==> src/rtl/uart_rx_frame_check_pkg.sv <==
// Shared types and parameter legality helpers for the UART RX frame checker.
package uart_chk_pkg;

  typedef enum logic [2:0] {
    IDLE,
    DATA,
    PARITY,
    STOP,
    DONE
  } state_e;

  localparam logic PAR_EVEN = 1'b0;
  localparam logic PAR_ODD  = 1'b1;

  function automatic bit data_width_legal(input int w);
    return (w >= 5) && (w <= 9);
  endfunction

  function automatic bit stop_bits_legal(input int n);
    return (n == 1) || (n == 2);
  endfunction

endpackage

==> src/rtl/uart_rx_frame_check_if.sv <==
// Strobe inputs from the RX FSM/sampler and per-frame status/counter outputs.
interface uart_rx_frame_check_if #(
  parameter int CNT_WIDTH = 8
);
  logic                 sampled_bit;
  logic                 strt_chk_en;
  logic                 data_bit_en;
  logic                 par_chk_en;
  logic                 stp_chk_en;
  logic                 PAR_EN;
  logic                 PAR_TYP;
  logic                 cnt_clr;
  logic                 strt_glitch;
  logic                 par_err;
  logic                 stp_err;
  logic                 seq_err;
  logic                 frame_valid;
  logic                 frame_ok;
  logic [CNT_WIDTH-1:0] glitch_cnt;
  logic [CNT_WIDTH-1:0] par_err_cnt;
  logic [CNT_WIDTH-1:0] stp_err_cnt;

  modport master (
    output sampled_bit, strt_chk_en, data_bit_en, par_chk_en, stp_chk_en,
    output PAR_EN, PAR_TYP, cnt_clr,
    input  strt_glitch, par_err, stp_err, seq_err, frame_valid, frame_ok,
    input  glitch_cnt, par_err_cnt, stp_err_cnt
  );

  modport slave (
    input  sampled_bit, strt_chk_en, data_bit_en, par_chk_en, stp_chk_en,
    input  PAR_EN, PAR_TYP, cnt_clr,
    output strt_glitch, par_err, stp_err, seq_err, frame_valid, frame_ok,
    output glitch_cnt, par_err_cnt, stp_err_cnt
  );
endinterface

==> src/rtl/uart_rx_frame_check_sat_counter.sv <==
// Saturating up-counter; clear beats a coincident increment.
module sat_counter #(
  parameter int WIDTH = 8
) (
  input  logic             clk,
  input  logic             rst,
  input  logic             inc,
  input  logic             clr,
  output logic [WIDTH-1:0] count
);
  logic [WIDTH-1:0] r_count;

  always_ff @(posedge clk) begin
    if (rst || clr) begin
      r_count <= '0;
    end else if (inc && (r_count != '1)) begin
      r_count <= r_count + 1'b1;
    end
  end

  assign count = r_count;
endmodule

==> src/rtl/uart_rx_frame_check.sv <==
// Whole-frame UART RX checker: start glitch, parity, stop bits and strobe order,
// with per-frame status and saturating error counters.
module uart_rx_frame_check
  import uart_chk_pkg::*;
#(
  parameter int DATA_WIDTH = 8,
  parameter int STOP_BITS  = 1,
  parameter int CNT_WIDTH  = 8
) (
  input  logic                  CLK,
  input  logic                  RST,
  uart_rx_frame_check_if.slave  bus
);
  localparam int BW = $clog2(DATA_WIDTH + 1);

  if (!data_width_legal(DATA_WIDTH)) begin : g_bad_data_width
    $error("uart_rx_frame_check: DATA_WIDTH must be within 5..9");
  end
  if (!stop_bits_legal(STOP_BITS)) begin : g_bad_stop_bits
    $error("uart_rx_frame_check: STOP_BITS must be 1 or 2");
  end

  state_e          r_state;
  logic            r_acc;
  logic [BW-1:0]   r_bit_cnt;
  logic [1:0]      r_stop_cnt;
  logic            r_par_en;
  logic            r_par_typ;
  logic            r_strt_glitch;
  logic            r_par_err;
  logic            r_stp_err;
  logic            r_seq_err;
  logic            r_frame_valid;
  logic            r_frame_ok;

  // The DONE cycle ignores every strobe, including a start.
  logic w_strt;
  logic w_glitch_inc;
  logic w_par_inc;
  logic w_stp_inc;

  assign w_strt       = bus.strt_chk_en && (r_state != DONE);
  assign w_glitch_inc = w_strt && bus.sampled_bit;
  assign w_par_inc    = (r_state == DONE) && r_par_err;
  assign w_stp_inc    = (r_state == DONE) && r_stp_err;

  always_ff @(posedge CLK) begin
    if (RST) begin
      r_state       <= IDLE;
      r_acc         <= 1'b0;
      r_bit_cnt     <= '0;
      r_stop_cnt    <= '0;
      r_par_en      <= 1'b0;
      r_par_typ     <= PAR_EVEN;
      r_strt_glitch <= 1'b0;
      r_par_err     <= 1'b0;
      r_stp_err     <= 1'b0;
      r_seq_err     <= 1'b0;
      r_frame_valid <= 1'b0;
      r_frame_ok    <= 1'b0;
    end else begin
      r_seq_err     <= 1'b0;
      r_frame_valid <= 1'b0;
      r_frame_ok    <= 1'b0;
      if (w_strt) begin
        // A start mid-frame abandons the partial frame and is re-evaluated as from IDLE.
        r_seq_err     <= (r_state != IDLE);
        r_strt_glitch <= bus.sampled_bit;
        if (bus.sampled_bit) begin
          r_state <= IDLE;
        end else begin
          r_state    <= DATA;
          r_par_en   <= bus.PAR_EN;
          r_par_typ  <= bus.PAR_TYP;
          r_par_err  <= 1'b0;
          r_stp_err  <= 1'b0;
          r_acc      <= 1'b0;
          r_bit_cnt  <= '0;
          r_stop_cnt <= '0;
        end
      end else begin
        case (r_state)
          DATA: begin
            if (bus.data_bit_en) begin
              r_acc     <= r_acc ^ bus.sampled_bit;
              r_bit_cnt <= r_bit_cnt + 1'b1;
              if (r_bit_cnt == BW'(DATA_WIDTH - 1)) begin
                r_state <= r_par_en ? PARITY : STOP;
              end
            end else if (bus.par_chk_en || bus.stp_chk_en) begin
              r_seq_err <= 1'b1;
              r_state   <= IDLE;
            end
          end
          PARITY: begin
            if (bus.data_bit_en) begin
              r_seq_err <= 1'b1;
              r_state   <= IDLE;
            end else if (bus.par_chk_en) begin
              r_par_err <= bus.sampled_bit ^ r_acc ^ (r_par_typ == PAR_ODD);
              r_state   <= STOP;
            end else if (bus.stp_chk_en) begin
              r_seq_err <= 1'b1;
              r_state   <= IDLE;
            end
          end
          STOP: begin
            if (bus.data_bit_en || bus.par_chk_en) begin
              r_seq_err <= 1'b1;
              r_state   <= IDLE;
            end else if (bus.stp_chk_en) begin
              r_stp_err  <= r_stp_err | ~bus.sampled_bit;
              r_stop_cnt <= r_stop_cnt + 1'b1;
              if (r_stop_cnt == 2'(STOP_BITS - 1)) begin
                r_state       <= DONE;
                r_frame_valid <= 1'b1;
                r_frame_ok    <= ~(r_par_err | r_stp_err | ~bus.sampled_bit);
              end
            end
          end
          DONE:    r_state <= IDLE;
          default: r_state <= IDLE;
        endcase
      end
    end
  end

  assign bus.strt_glitch = r_strt_glitch;
  assign bus.par_err     = r_par_err;
  assign bus.stp_err     = r_stp_err;
  assign bus.seq_err     = r_seq_err;
  assign bus.frame_valid = r_frame_valid;
  assign bus.frame_ok    = r_frame_ok;

  sat_counter #(.WIDTH(CNT_WIDTH)) u_glitch_cnt (
    .clk   (CLK),
    .rst   (RST),
    .inc   (w_glitch_inc),
    .clr   (bus.cnt_clr),
    .count (bus.glitch_cnt)
  );

  sat_counter #(.WIDTH(CNT_WIDTH)) u_par_err_cnt (
    .clk   (CLK),
    .rst   (RST),
    .inc   (w_par_inc),
    .clr   (bus.cnt_clr),
    .count (bus.par_err_cnt)
  );

  sat_counter #(.WIDTH(CNT_WIDTH)) u_stp_err_cnt (
    .clk   (CLK),
    .rst   (RST),
    .inc   (w_stp_inc),
    .clr   (bus.cnt_clr),
    .count (bus.stp_err_cnt)
  );
endmodule
==> src/flat_wrapper.sv <==
// flat-port wrapper written by rule: the top's interface ports become plain ports
module uart_rx_frame_check_flat import uart_chk_pkg::*;
#(
  parameter int DATA_WIDTH = 8,
  parameter int STOP_BITS  = 1,
  parameter int CNT_WIDTH  = 8
)
  (CLK, RST, bus_sampled_bit, bus_strt_chk_en, bus_data_bit_en, bus_par_chk_en, bus_stp_chk_en, bus_PAR_EN, bus_PAR_TYP, bus_cnt_clr, bus_strt_glitch, bus_par_err, bus_stp_err, bus_seq_err, bus_frame_valid, bus_frame_ok, bus_glitch_cnt, bus_par_err_cnt, bus_stp_err_cnt);
  uart_rx_frame_check_if #(.CNT_WIDTH(CNT_WIDTH)) bus_i ();
  input  logic CLK;
  input  logic RST;
  input wire logic [$bits(bus_i.sampled_bit)-1:0] bus_sampled_bit;
  input wire logic [$bits(bus_i.strt_chk_en)-1:0] bus_strt_chk_en;
  input wire logic [$bits(bus_i.data_bit_en)-1:0] bus_data_bit_en;
  input wire logic [$bits(bus_i.par_chk_en)-1:0] bus_par_chk_en;
  input wire logic [$bits(bus_i.stp_chk_en)-1:0] bus_stp_chk_en;
  input wire logic [$bits(bus_i.PAR_EN)-1:0] bus_PAR_EN;
  input wire logic [$bits(bus_i.PAR_TYP)-1:0] bus_PAR_TYP;
  input wire logic [$bits(bus_i.cnt_clr)-1:0] bus_cnt_clr;
  output wire logic [$bits(bus_i.strt_glitch)-1:0] bus_strt_glitch;
  output wire logic [$bits(bus_i.par_err)-1:0] bus_par_err;
  output wire logic [$bits(bus_i.stp_err)-1:0] bus_stp_err;
  output wire logic [$bits(bus_i.seq_err)-1:0] bus_seq_err;
  output wire logic [$bits(bus_i.frame_valid)-1:0] bus_frame_valid;
  output wire logic [$bits(bus_i.frame_ok)-1:0] bus_frame_ok;
  output wire logic [$bits(bus_i.glitch_cnt)-1:0] bus_glitch_cnt;
  output wire logic [$bits(bus_i.par_err_cnt)-1:0] bus_par_err_cnt;
  output wire logic [$bits(bus_i.stp_err_cnt)-1:0] bus_stp_err_cnt;
  assign bus_i.sampled_bit = bus_sampled_bit;
  assign bus_i.strt_chk_en = bus_strt_chk_en;
  assign bus_i.data_bit_en = bus_data_bit_en;
  assign bus_i.par_chk_en = bus_par_chk_en;
  assign bus_i.stp_chk_en = bus_stp_chk_en;
  assign bus_i.PAR_EN = bus_PAR_EN;
  assign bus_i.PAR_TYP = bus_PAR_TYP;
  assign bus_i.cnt_clr = bus_cnt_clr;
  assign bus_strt_glitch = bus_i.strt_glitch;
  assign bus_par_err = bus_i.par_err;
  assign bus_stp_err = bus_i.stp_err;
  assign bus_seq_err = bus_i.seq_err;
  assign bus_frame_valid = bus_i.frame_valid;
  assign bus_frame_ok = bus_i.frame_ok;
  assign bus_glitch_cnt = bus_i.glitch_cnt;
  assign bus_par_err_cnt = bus_i.par_err_cnt;
  assign bus_stp_err_cnt = bus_i.stp_err_cnt;
  uart_rx_frame_check #(.DATA_WIDTH(DATA_WIDTH), .STOP_BITS(STOP_BITS), .CNT_WIDTH(CNT_WIDTH)) u_core (.CLK(CLK), .RST(RST), .bus(bus_i));
endmodule
==> config.mk <==
export PLATFORM = asap7
export DESIGN_NAME = uart_rx_frame_check_flat
export DESIGN_NICKNAME = d
export VERILOG_FILES = /design/src/rtl/uart_rx_frame_check_pkg.sv /design/src/rtl/uart_rx_frame_check_if.sv /design/src/rtl/uart_rx_frame_check_sat_counter.sv /design/src/rtl/uart_rx_frame_check.sv /design/src/flat_wrapper.sv
export SDC_FILE = /design/constraint.sdc
export NUM_CORES = 1
export LEC_CHECK = 0
export ABC_AREA = 1
export BUFFER_PORTS_ARGS = -buffer_cell BUFx2_ASAP7_75t_R
export CELL_PAD_IN_SITES_DETAIL_PLACEMENT = 0
export CELL_PAD_IN_SITES_GLOBAL_PLACEMENT = 2
export CORE_MARGIN = 0.5
export CORE_UTILIZATION = 37
export CORNER = TC
export CTS_BUF_LIST = BUFx8_ASAP7_75t_R BUFx16f_ASAP7_75t_R
export CTS_CLUSTER_DIAMETER = 8
export DETAILED_ROUTE_END_ITERATION = 10
export GPL_TIMING_DRIVEN = 1
export PLACE_DENSITY_LB_ADDON = 0.15
export SETUP_SLACK_MARGIN = 10.0
export SLEW_MARGIN = 15
export SYNTH_ARGS = -nofsm -noshare
export SYNTH_HDL_FRONTEND = slang
export SYNTH_SLANG_ARGS = --single-unit
==> constraint.sdc <==
# times in ps, capacitances in fF
create_clock -name CLK -period 310 [get_ports CLK]
set_clock_uncertainty 20 [all_clocks]
set_input_delay 15.5 -clock CLK [delete_from_list [all_inputs] [get_ports CLK]]
set_output_delay 15.5 -clock CLK [all_outputs]
set_load 1 [all_outputs]
==> results of run 1 <==
routing by layer:
| metal | global-route usage | vias up | routed length, µm |
|---|---|---|---|
| M5 | 0.01907 | 0 | 14 |
| M3 | 0.1366 | 89 | 306 |
| M2 | 0.1627 | 1316 | 282 |
| M6 | 0 | 0 | 0 |
| M1 | - | 1084 | - |
| M7 | 0 | - | 0 |
| M4 | 0.02500 | 23 | 35 |
worst paths after layout:
kind	from	end	slack, ps	depth (start not counted)
worst max-delay path	u_core.r_state[1]	u_core.r_bit_cnt[1]	30	6
worst min-delay path	bus_cnt_clr	u_core.u_glitch_cnt.count[1]	5	5
worst max register to register	u_core.r_state[1]	u_core.r_bit_cnt[1]	30	6
worst min register to register	u_core.u_glitch_cnt.count[0]	u_core.u_glitch_cnt.count[0]	51	2
cell type report:
type	count	area (µm²)	share of cell area
Multi-Input combinational cell	208	22.19	0.4997
Sequential cell	42	12.25	0.2758
Timing Repair Buffer	57	4.214	0.09488
Inverter	57	2.552	0.05745
Tap cell	74	2.158	0.04859
Clock buffer	6	1.050	0.02364
cells by family after synthesis:
| family | Yosys count | synth area share |
|---|---|---|
| flip-flops | 42 | 0.3256 |
| buffers and inverters | 62 | 0.08450 |
| AO/OA/AOI/OAI | 66 | 0.1981 |
| AND/OR/NAND/NOR | 130 | 0.3407 |
| XOR/XNOR | 12 | 0.05116 |
worst max-delay path, delay by kind of cell, from the launching register on:
family,cells,cell delay [ps]
buf+inv,1,23
simple gates,5,151
flops,1,73
cell usage after synthesis:
master	n
AOI21x1	31
BUFx6f	1
OR4x1	1
INVx1	54
NOR2x2	2
OAI21x1	18
DFFHQNx1	42
INVx3	1
NOR3x1	5
OA21x2	5
NAND2x2	1
OA211x2	3
AND3x2	2
NAND3x1	11
BUFx2	3
NAND2x1	41
AO21x1	8
INVx2	2
AND2x2	11
XNOR2x2	2
AND2x4	1
OR3x1	1
AND3x1	4
BUFx12f	1
NOR2x1	47
AOI211x1	1
OR2x2	3
XOR2x2	10
placed cells by master (no fill, tap or decap), drive strengths merged, types with 8 or more instances in the layout:
master	synthesis	layout
BUF	5	63
INV	57	57
NOR2	49	49
DFFHQN	42	42
NAND2	42	42
AOI21	31	31
OAI21	18	18
AND2	12	12
NAND3	11	11
XOR2	10	10
AO21	8	8
per-stage QoR:
step | setup slack, ps | util | instances | instance area, µm²
after floorplan | 26.14 | - | 312 | 37.62
after global placement | 25.78 | 0.4243 | 424 | 42.34
after detailed placement | 24.84 | 0.4243 | 424 | 42.34
after CTS | 29.24 | 0.4450 | 444 | 44.41
after global routing | 18.05 | 0.4450 | 444 | 44.41
final | 29.68 | 0.4450 | 444 | 44.41
report_power, final:
| part | internal (µW) | switching [µW] |
|---|---|---|
| logic | 12.9 | 19.1 |
| registers | 163 | 1.62 |
| clock network | 65.9 | 53.3 |
flip-flops by register name (all words and copies together), names as in the netlist, 2 cells and up:
signal / flops
u_core.u_par_err_cnt.count: 8
u_core.u_glitch_cnt.count: 8
u_core.r_state: 3
u_core.r_bit_cnt: 4
u_core.u_stp_err_cnt.count: 8
u_core.r_stop_cnt: 2
==> summary.md, run 1 <==
| Metric | Value |
|---|---|
| Synthesis warning total | `1` |
| Sequential fraction of the synthesis area | `0.3256` |
| Setup bufs post-CTS | `0` |
| Area grow syn2layout | `18.06%` |
| Placer congestion estimate | `between 0.4 and 0.5` |
| Inserted Diodes | `0` |
| Fin Hold WS | `between 5 and 6 ps` |
| Critical-path top delay cell | `DFFHQNx1` |
| Headroom to the max-slew limit | `0.5581` |
| #FFs+latches synth | `42` |
| Total Wirelength | `639 µm` |
| Drt first pass iters | `5` |
| Peak VDD IR | `0.002248 V` |
| CORE AREA | `between 90 and 100 µm²` |
| Hold crit path type | `input port to flip-flop` |
| Cts repair resizes | `0` |
| Global route overflow | `0` |
| CP Launch Type | `flip-flop` |
| Fin. max-slew vios | `0` |
| Die Area | `122.8 µm²` |
| Clock sink count | `42` |
| GRT Total Usage | `0.07045` |
| Max Freq | `3.567 GHz` |
| H-Tree Depth | `2` |
| Critical path type | `flip-flop to flip-flop` |
| Port Buffers | `39` |
| Post-DP HPWL | `just under 500 µm` |
| Vias/cell | `about 5.7` |
| Part of the cycle the worst path needs | `0.9043` |
| IO Pins | `40` |
| Global-route wire length before repair | `between 1000 and 1500 µm` |
| Setup TNS | `0 ps` |
| Mean Syn Cell Area | `between 0.1 and 0.15 µm²` |
| RSZ-0062 raised after global routing | `no` |
| Final number of hold-violating endpoints | `0` |
| CP max FO | `7` |
| Endpoints failing setup | `0` |
| Max Cap Violations | `0` |
| Fillers | `572` |
| Slowest stage delay, CP | `73 ps` |
| Post-Syn Area | `37.62 µm²` |
| Main area contributors after synthesis | `DFFHQNx1, NOR2x1, AOI21x1` |
| Largest net degree at the start of global routing | `13` |
| Outcome | `finished, final reports clean` |
| Initial DRC Count | `30` |
| Post-Syn Instances | `312` |
| Clock Path Buffers | `2` |
| Setup crit end kind | `flip-flop` |
| Die X | `11.08 µm` |
| Net count after synthesis | `around 320` |
| Share of cells above drive strength 1 | `0.2865` |
| Clock latency on the worst-skew pair | `49 ps` |
| Post-synth top area cell | `DFFHQNx1` |
| Final #Nets | `381` |
| Pwr Total | `315.9 µW` |
| CP dominant cell by count | `NAND2x1` |
| Initial cell density of the core | `0.3769` |
| PwrDens | `a little over 7000 mW/mm²` |
| CTS buffer count | `5` |
| Residual DRC count | `0` |
| Cell variety after synth | `28` |
| Worst-path clk slew | `17 ps` |
| Actual slew at the worst max-slew pin | `141.4 ps` |
| Post-route antenna net violation count | `0` |
| Hold buffers post-CTS | `14` |
| Root Buffer | `BUFx8` |
| Vias | `2512` |
| Arr. time, crit path | `298 ps` |
| DIE HEIGHT | `11.08 µm` |
| Crit path required time | `328 ps` |
| Vias in the first global route | `~2500` |
| P_leak | `0.03858 µW` |
| Site Rows | `37` |
| Yosys top cell area share | `0.3256` |
| Minimum clock period | `about 280 ps` |
| Worst-path cell chain | `NAND2x1, NOR3x1, NAND2x1, INVx2, NAND2x1, AND3x2` |
| DR WL/cell | `1.439 µm` |
| CTS tree | `built` |
Power figures use the tool's default switching activity.
==> run 2: changes to the inputs <==
--- a/config.mk
+++ b/config.mk
@@ -5,11 +5,10 @@
 export SDC_FILE = /design/constraint.sdc
 export NUM_CORES = 1
 export LEC_CHECK = 0
-export ABC_AREA = 1
 export BUFFER_PORTS_ARGS = -buffer_cell BUFx2_ASAP7_75t_R
 export CELL_PAD_IN_SITES_DETAIL_PLACEMENT = 0
 export CELL_PAD_IN_SITES_GLOBAL_PLACEMENT = 2
-export CORE_MARGIN = 0.5
+export CORE_MARGIN = 1.2
 export CORE_UTILIZATION = 37
 export CORNER = TC
 export CTS_BUF_LIST = BUFx8_ASAP7_75t_R BUFx16f_ASAP7_75t_R
==> run 2 against run 1 <==
  * Critical path depth is 1 lower
  * Combinational power is 13% lower
  * Highest routed layer unchanged
  * Sequential cell count stayed put
  * Sequential power hardly changed
  * Worst hold slack better by 0.64 ps
  * Synthesized area is 15% lower
  * Clock power is 18% higher
  * Fmax is 0.70% higher
  * Sequential share of layout area is 3.8 points higher
  * Largest power group unchanged
  * First-iteration DRC count is 83% higher
  * Setup slack better by 2.0 ps
  * Routed wire length is 4.1% lower
==> summary.md, run 2 <==
| Metric | Value |
|---|---|
| Hold crit path type | `input port to flip-flop (unchanged)` |
| Hold Path End | `u_core.bus.frame_ok (was u_core.u_glitch_cnt.count[1])` |
| Fin area | `39.02 µm² (was 44.41 µm²)` |
| Fin. max-slew vios | `0 (unchanged)` |
| Sequential fraction of the synthesis area | `0.3811 (was 0.3256)` |
| Post-synth top area cell | `DFFHQNx1 (unchanged)` |
| Crit path required time | `329 ps (was 328 ps)` |
| Synthesis warning total | `1 (unchanged)` |
| Share of cells above drive strength 1 | `0.4052 (was 0.2865)` |
| Peak VDD IR | `0.002450 V (was 0.002248 V)` |
| CORE AREA | `82.27 µm² (was 99.80 µm²)` |
| Post-DP Area | `36.93 µm² (was 42.34 µm²)` |
| Vias/cell | `6.137 (was 5.658)` |
| Setup crit end kind | `flip-flop (unchanged)` |
| Largest net degree at the start of global routing | `18 (was 13)` |
| CP max FO | `5 (was 7)` |
| Headroom to the max-slew limit | `0.5800 (was 0.5581)` |
| Global-route wire length before repair | `998 µm (was 1114 µm)` |
| P_leak | `0.03749 µW (was 0.03858 µW)` |
| Flop2flop setup slack | `32 ps (was 30 ps)` |
| Part of the cycle the worst path needs | `0.8980 (was 0.9043)` |
| Mean Syn Cell Area | `0.1296 µm² (was 0.1206 µm²)` |
| Final #Nets | `315 (was 381)` |
| Fillers | `452 (was 572)` |
| Main flop type after synthesis | `DFFHQNx1 (unchanged)` |
| Arr. time, crit path | `297 ps (was 298 ps)` |
| Die Area | `137.3 µm² (was 122.8 µm²)` |
| Outcome | `finished, final reports clean (unchanged)` |
| DR WL/cell | `1.648 µm (was 1.439 µm)` |
| Area grow syn2layout | `21.42% (was 18.06%)` |
| Residual DRC count | `0 (unchanged)` |
| Vias | `2283 (was 2512)` |
| Cts repair resizes | `0 (unchanged)` |
| Final number of hold-violating endpoints | `0 (unchanged)` |
| FF-to-FF End | `u_core.u_stp_err_cnt.count[0] (was u_core.r_bit_cnt[1])` |
| Yosys top cell area share | `0.3811 (was 0.3256)` |
| CTS buffer count | `5 (unchanged)` |
| Commonest non-fill, non-tap cell in the layout | `BUFx2 (was INVx1)` |
| Post-route antenna net violation count | `0 (unchanged)` |
| Max Cap Violations | `0 (unchanged)` |
| Worst Hold Launch | `bus_sampled_bit (was bus_cnt_clr)` |
| DIE HEIGHT | `11.72 µm (was 11.08 µm)` |
| Net count after synthesis | `258 (was 322)` |
| RSZ-0062 raised after global routing | `no (unchanged)` |
| Clock latency on the worst-skew pair | `49 ps (about the same)` |
| Fin util | `0.4742 (was 0.4450)` |
| Fraction of registers with async set/reset | `0 (unchanged)` |
| PnR worst setup slack | `31.63 ps (was 29.68 ps)` |
| Clock sink count | `42 (unchanged)` |
| #FFs+latches synth | `42 (unchanged)` |
| Worst Hold Path Cells | `4 (was 5)` |
| Setup TNS | `0 ps (unchanged)` |
| IO Pins | `40 (unchanged)` |
| Reg2reg path depth | `5 (was 6)` |
| Post-DP HPWL | `470.3 µm (was 494.8 µm)` |
| Root Buffer | `BUFx8 (unchanged)` |
| CTS tree | `built (unchanged)` |
| PwrDens | `8498 mW/mm² (was 7113 mW/mm²)` |
| Initial DRC Count | `55 (was 30)` |
| Placer congestion estimate | `0.5258 (was 0.4973)` |
| Minimum clock period | `278.4 ps (was 280.3 ps)` |
| Site Rows | `33 (was 37)` |
| Most common cell in the netlist | `DFFHQNx1 (was INVx1)` |
| Main area contributors after synthesis | `DFFHQNx1, INVx1, XNOR2x1 (was DFFHQNx1, NOR2x1, AOI21x1)` |
| Initial cell density of the core | `0.3906 (was 0.3769)` |
| Port Buffers | `39 (unchanged)` |
| Inserted Diodes | `0 (unchanged)` |
| Worst slack at placement | `27.08 ps (was 24.84 ps)` |
| Fin Hold WS | `6.118 ps (was 5.477 ps)` |
| Max Freq | `3.592 GHz (was 3.567 GHz)` |
| CP Launch Type | `flip-flop (unchanged)` |
| H-Tree Depth | `2 (unchanged)` |
| Post-Syn Instances | `248 (was 312)` |
| Actual slew at the worst max-slew pin | `134.4 ps (was 141.4 ps)` |
| Post-Syn Area | `32.13 µm² (was 37.62 µm²)` |
| Global route overflow | `0 (unchanged)` |
| Drt first pass iters | `2 (was 5)` |
| Reg2reg start | `u_core.u_stp_err_cnt.count[4] (was u_core.r_state[1])` |
| Cell variety after synth | `36 (was 28)` |
| Vias in the first global route | `2113 (was 2519)` |
| Crit path from | `u_core.u_stp_err_cnt.count[4] (was u_core.r_state[1])` |
| Worst-path clk slew | `18 ps (was 17 ps)` |
| Critical path type | `flip-flop to flip-flop (unchanged)` |
| Die X | `11.72 µm (was 11.08 µm)` |
| Most frequent cells in the layout | `BUFx2, DFFHQNx1, INVx1, NOR2x1 (was INVx1, BUFx2, NOR2x1, DFFHQNx1, NAND2x1)` |
| Post-synth top cells | `DFFHQNx1, INVx1, NOR2x1, OA21x2, OR3x1 (was INVx1, NOR2x1, DFFHQNx1, NAND2x1, AOI21x1)` |
| Clock Path Buffers | `2 (unchanged)` |
| Total Wirelength | `613 µm (was 639 µm)` |
| Endpoints failing setup | `0 (unchanged)` |
| GRT Total Usage | `0.05593 (was 0.07045)` |
==> run 2: cell count changes in the layout (fill, tap and decap cells not counted), sizes merged, moves of 7 or more <==
cell   delta
XNOR2     +9
XOR2      -9
OAI21    -12
INV      -13
OA21      +7
NOR2     -36
OR3      +11
OA211     +7
NAND3    -10
AOI21    -22
NAND2    -32
AND4     +12
==> run 2: worst max-delay path, cell delays in order (launching register included) <==
cell and delay [ps]:
DFFHQNx1 63, OR5x1 60, OR4x2 59, NAND2x2 20, XNOR2x1 24, AND2x4 21
==> run 2: timing repair <==
action / in CTS / in global routing
hold endpoints to repair: 19 / 0
setup buffers: 0 / 0
hold buffers: 10 / 0
==> run 2: logic make-up after synthesis <==
family / share of synthesized area
buf+inv: 0.08122
flops: 0.3811
xor+xnor: 0.06397
simple gates: 0.3004
compound gates: 0.1733
==> run 2: worst max-delay path by stage <==
stage	end	slack [ps]	depth (start not counted)
2_1_floorplan	u_core.u_stp_err_cnt.count[1]	38	5
3_3_place_gp	u_core.u_stp_err_cnt.count[0]	29	5
3_5_place_dp	u_core.u_stp_err_cnt.count[0]	27	5
4_1_cts	u_core.u_stp_err_cnt.count[0]	32	5
5_1_grt	u_core.u_stp_err_cnt.count[0]	26	5
6_report	u_core.u_stp_err_cnt.count[0]	32	5
==> run 2: power by group <==
group          leakage, µW  internal [µW]  switching [µW]
clock              0.00188           79.7            59.8
combinational       0.0264           13.3            14.4
sequential         0.00922            163            1.64
total               0.0375            256            75.9
==> run 2: final cells by class <==
type	instances	area, µm²	area share
repair buffers	58	4.359	0.1117
multi-input cells	156	17.28	0.4428
inverters	42	1.852	0.04746
well taps	66	1.925	0.04933
clock inverters	2	0.1604	0.004111
flip-flops and latches	42	12.25	0.3139
clock buffers	6	1.196	0.03064
==> run 2: per-layer routing <==
layer,wire length [µm],global-route usage,vias to the layer above
M1,-,-,946
M2,272,0.1283,1244
M3,282,0.1060,69
M4,36,0.02224,24
M5,21,0.01690,0
M6,0,0,0
M7,0,0,-
==> run 2: stage by stage <==
| stage | std cells | power, µW |
|---|---|---|
| global placement | 354 | 195.9 |
| detailed placement | 354 | 195.7 |
| finish | 372 | 331.5 |
| global route | 372 | 339.9 |
| floorplan | 248 | 189.8 |
| CTS | 372 | 334.6 |
==> run 3: changes to the inputs <==
--- a/config.mk
+++ b/config.mk
@@ -15,7 +15,7 @@
 export CTS_CLUSTER_DIAMETER = 8
 export DETAILED_ROUTE_END_ITERATION = 10
 export GPL_TIMING_DRIVEN = 1
-export PLACE_DENSITY_LB_ADDON = 0.15
+export PLACE_DENSITY = 0.83
 export SETUP_SLACK_MARGIN = 10.0
 export SLEW_MARGIN = 15
 export SYNTH_ARGS = -nofsm -noshare
==> run 3 against run 2 <==
  * Non-clock buffer count down 3
  * Critical endpoint unchanged
  * Worst hold slack worse by 5.7 ps
  * Core utilization down 0.23 points
  * Register-to-register slack about the same
  * Sequential power about the same
  * Power up 1.6%
  * Cell area down 0.49%
  * Setup slack worse by 0.18 ps
  * First-iteration DRC count up 33%
==> summary.md, run 3 (same netlist as run 2, synthesis figures left out) <==
| Metric | Value |
|---|---|
| Slowest stage delay, CP | `63 ps (about the same)` |
| Fin. max-slew vios | `0 (unchanged)` |
| Outcome | `finished, final reports clean (unchanged)` |
| Area grow syn2layout | `20.83% (was 21.42%)` |
| Hold crit path type | `input port to flip-flop (unchanged)` |
| Crit path required time | `329 ps (about the same)` |
| Die X | `11.72 µm (unchanged)` |
| Setup bufs post-CTS | `0 (unchanged)` |
| Inserted Diodes | `0 (unchanged)` |
| CORE AREA | `82.27 µm² (unchanged)` |
| Commonest non-fill, non-tap cell in the layout | `BUFx2 (unchanged)` |
| Peak VDD IR | `0.002840 V (was 0.002450 V)` |
| Headroom to the max-slew limit | `0.6223 (was 0.5800)` |
| Post-route antenna net violation count | `0 (unchanged)` |
| Reg2reg start | `u_core.u_stp_err_cnt.count[4] (unchanged)` |
| Vias | `2260 (was 2283)` |
| CP delay by family, top | `simple AND/OR/NAND/NOR gates (unchanged)` |
| Global route overflow | `0 (unchanged)` |
| CTS tree | `built (unchanged)` |
| Setup crit end | `u_core.u_stp_err_cnt.count[0] (unchanged)` |
| Minimum clock period | `278.5 ps (was 278.4 ps)` |
| Post-DP HPWL | `458.5 µm (was 470.3 µm)` |
| FF-to-FF End | `u_core.u_stp_err_cnt.count[0] (unchanged)` |
| Worst-path cell chain | `OR5x1, OR4x2, NAND2x2, XNOR2x1, AND2x4 (unchanged)` |
| Largest net degree at the start of global routing | `17 (was 18)` |
| Max Freq | `3.590 GHz (was 3.592 GHz)` |
| P_leak | `0.03715 µW (was 0.03749 µW)` |
| Worst Hold Launch | `bus_cnt_clr (was bus_sampled_bit)` |
| Site Rows | `33 (unchanged)` |
| DR WL/cell | `1.615 µm (was 1.648 µm)` |
| Placer congestion estimate | `0.5001 (was 0.5258)` |
| Max Cap Violations | `0 (unchanged)` |
| IO Pins | `40 (unchanged)` |
| Reg2reg path depth | `5 (unchanged)` |
| CTS buffer count | `5 (unchanged)` |
| Vias/cell | `6.125 (was 6.137)` |
| PwrDens | `8673 mW/mm² (was 8498 mW/mm²)` |
| Drt first pass iters | `2 (unchanged)` |
| Initial cell density of the core | `0.3906 (unchanged)` |
| Residual DRC count | `0 (unchanged)` |
| Share of cells above drive strength 1 | `0.3993 (was 0.4052)` |
| DIE HEIGHT | `11.72 µm (unchanged)` |
| Actual slew at the worst max-slew pin | `120.9 ps (was 134.4 ps)` |
| Critical path type | `flip-flop to flip-flop (unchanged)` |
| Total Wirelength | `596 µm (was 613 µm)` |
| Final #Nets | `312 (was 315)` |
| Multi-input gate area | `17.28 µm² (unchanged)` |
| Setup crit end kind | `flip-flop (unchanged)` |
| Vias in the first global route | `2221 (was 2113)` |
| Register area | `12.25 µm² (unchanged)` |
| CP Launch Type | `flip-flop (unchanged)` |
| Cell depth of the worst setup path | `5 (unchanged)` |
| Arr. time, crit path | `298 ps (was 297 ps)` |
| Setup TNS | `0 ps (unchanged)` |
| Crit path from | `u_core.u_stp_err_cnt.count[4] (unchanged)` |
| CP bufs+invs | `0 (unchanged)` |
| Root Buffer | `BUFx8 (unchanged)` |
| Critical-path top delay cell | `DFFHQNx1 (unchanged)` |
| Clock sink count | `42 (unchanged)` |
| GRT Total Usage | `0.05592 (was 0.05593)` |
| Flop2flop setup slack | `31 ps (was 32 ps)` |
| Final number of hold-violating endpoints | `0 (unchanged)` |
| Clock latency on the worst-skew pair | `48 ps (was 49 ps)` |
| Initial DRC Count | `73 (was 55)` |
| H-Tree Depth | `2 (unchanged)` |
| Port Buffers | `39 (unchanged)` |
| Die Area | `137.3 µm² (unchanged)` |
| Endpoints failing setup | `0 (unchanged)` |
| CP max FO | `5 (unchanged)` |
| Clock Path Buffers | `2 (unchanged)` |
| Most frequent cells in the layout | `BUFx2, DFFHQNx1, INVx1, NOR2x1 (unchanged)` |
| RSZ-0062 raised after global routing | `no (unchanged)` |
| Fillers | `449 (was 452)` |
| Global-route wire length before repair | `1010 µm (was 998 µm)` |
| Part of the cycle the worst path needs | `0.8985 (was 0.8980)` |
| Worst-path clk slew | `17 ps (was 18 ps)` |
| Pwr Total | `336.7 µW (was 331.5 µW)` |
## run 3: worst min-delay path by stage
stage	depth (start not counted)	to	slack, ps
final	4	u_core.u_glitch_cnt.count[7]	0.4
after detailed placement	2	u_core.bus.frame_ok	24
after floorplan	1	u_core.bus.frame_ok	-0.9
after CTS	4	u_core.u_glitch_cnt.count[7]	1
after global placement	2	u_core.bus.frame_ok	25
after global routing	4	u_core.u_glitch_cnt.count[7]	3
## run 3: cell type report
cell class,count,share of cell area
Clock buffer,7,0.03530
Clock inverter,1,0.001502
Inverter,42,0.04769
Multi-Input combinational cell,156,0.4450
Sequential cell,42,0.3154
Tap cell,66,0.04957
Timing Repair Buffer,55,0.1055
## run 3: routing by layer
metal,vias up,global-route usage,routed length [µm]
M2,1206,0.1287,258
M4,22,0.02048,44
M1,937,-,-
M3,95,0.1089,275
M6,0,0,0
M7,-,0,0
M5,0,0.01418,17
## run 3: report_power, final
group	switching (µW)	total, µW	internal, µW
Clock	56.8	145	88.4
Combinational	14.7	27.4	12.6
Sequential	1.34	164	163
Total	72.8	337	264
## run 3: stage by stage
stage | utilization | hold WS (ps) | std cells | cell area, µm² | worst slack [ps]
3_3_place_gp | 0.4457 | 24.94 | 351 | 36.67 | 31.52
5_1_grt | 0.4719 | 2.680 | 369 | 38.83 | 25.96
4_1_cts | 0.4719 | 1.436 | 369 | 38.83 | 32.10
2_1_floorplan | - | -0.8886 | 248 | 32.13 | 38.26
6_report | 0.4719 | 0.4202 | 369 | 38.83 | 31.45
3_5_place_dp | 0.4457 | 24.17 | 351 | 36.67 | 27.60
## run 3: worst reg2reg max path, stage by stage (launching register included)
cell,delay [ps]
DFFHQNx1,63
OR5x1,61
OR4x2,60
NAND2x2,21
XNOR2x1,24
AND2x4,21
## run 3: timing repair
action	in CTS	in global routing
hold buffers	10	0
hold endpoints to repair	13	0
resized for setup	0	0
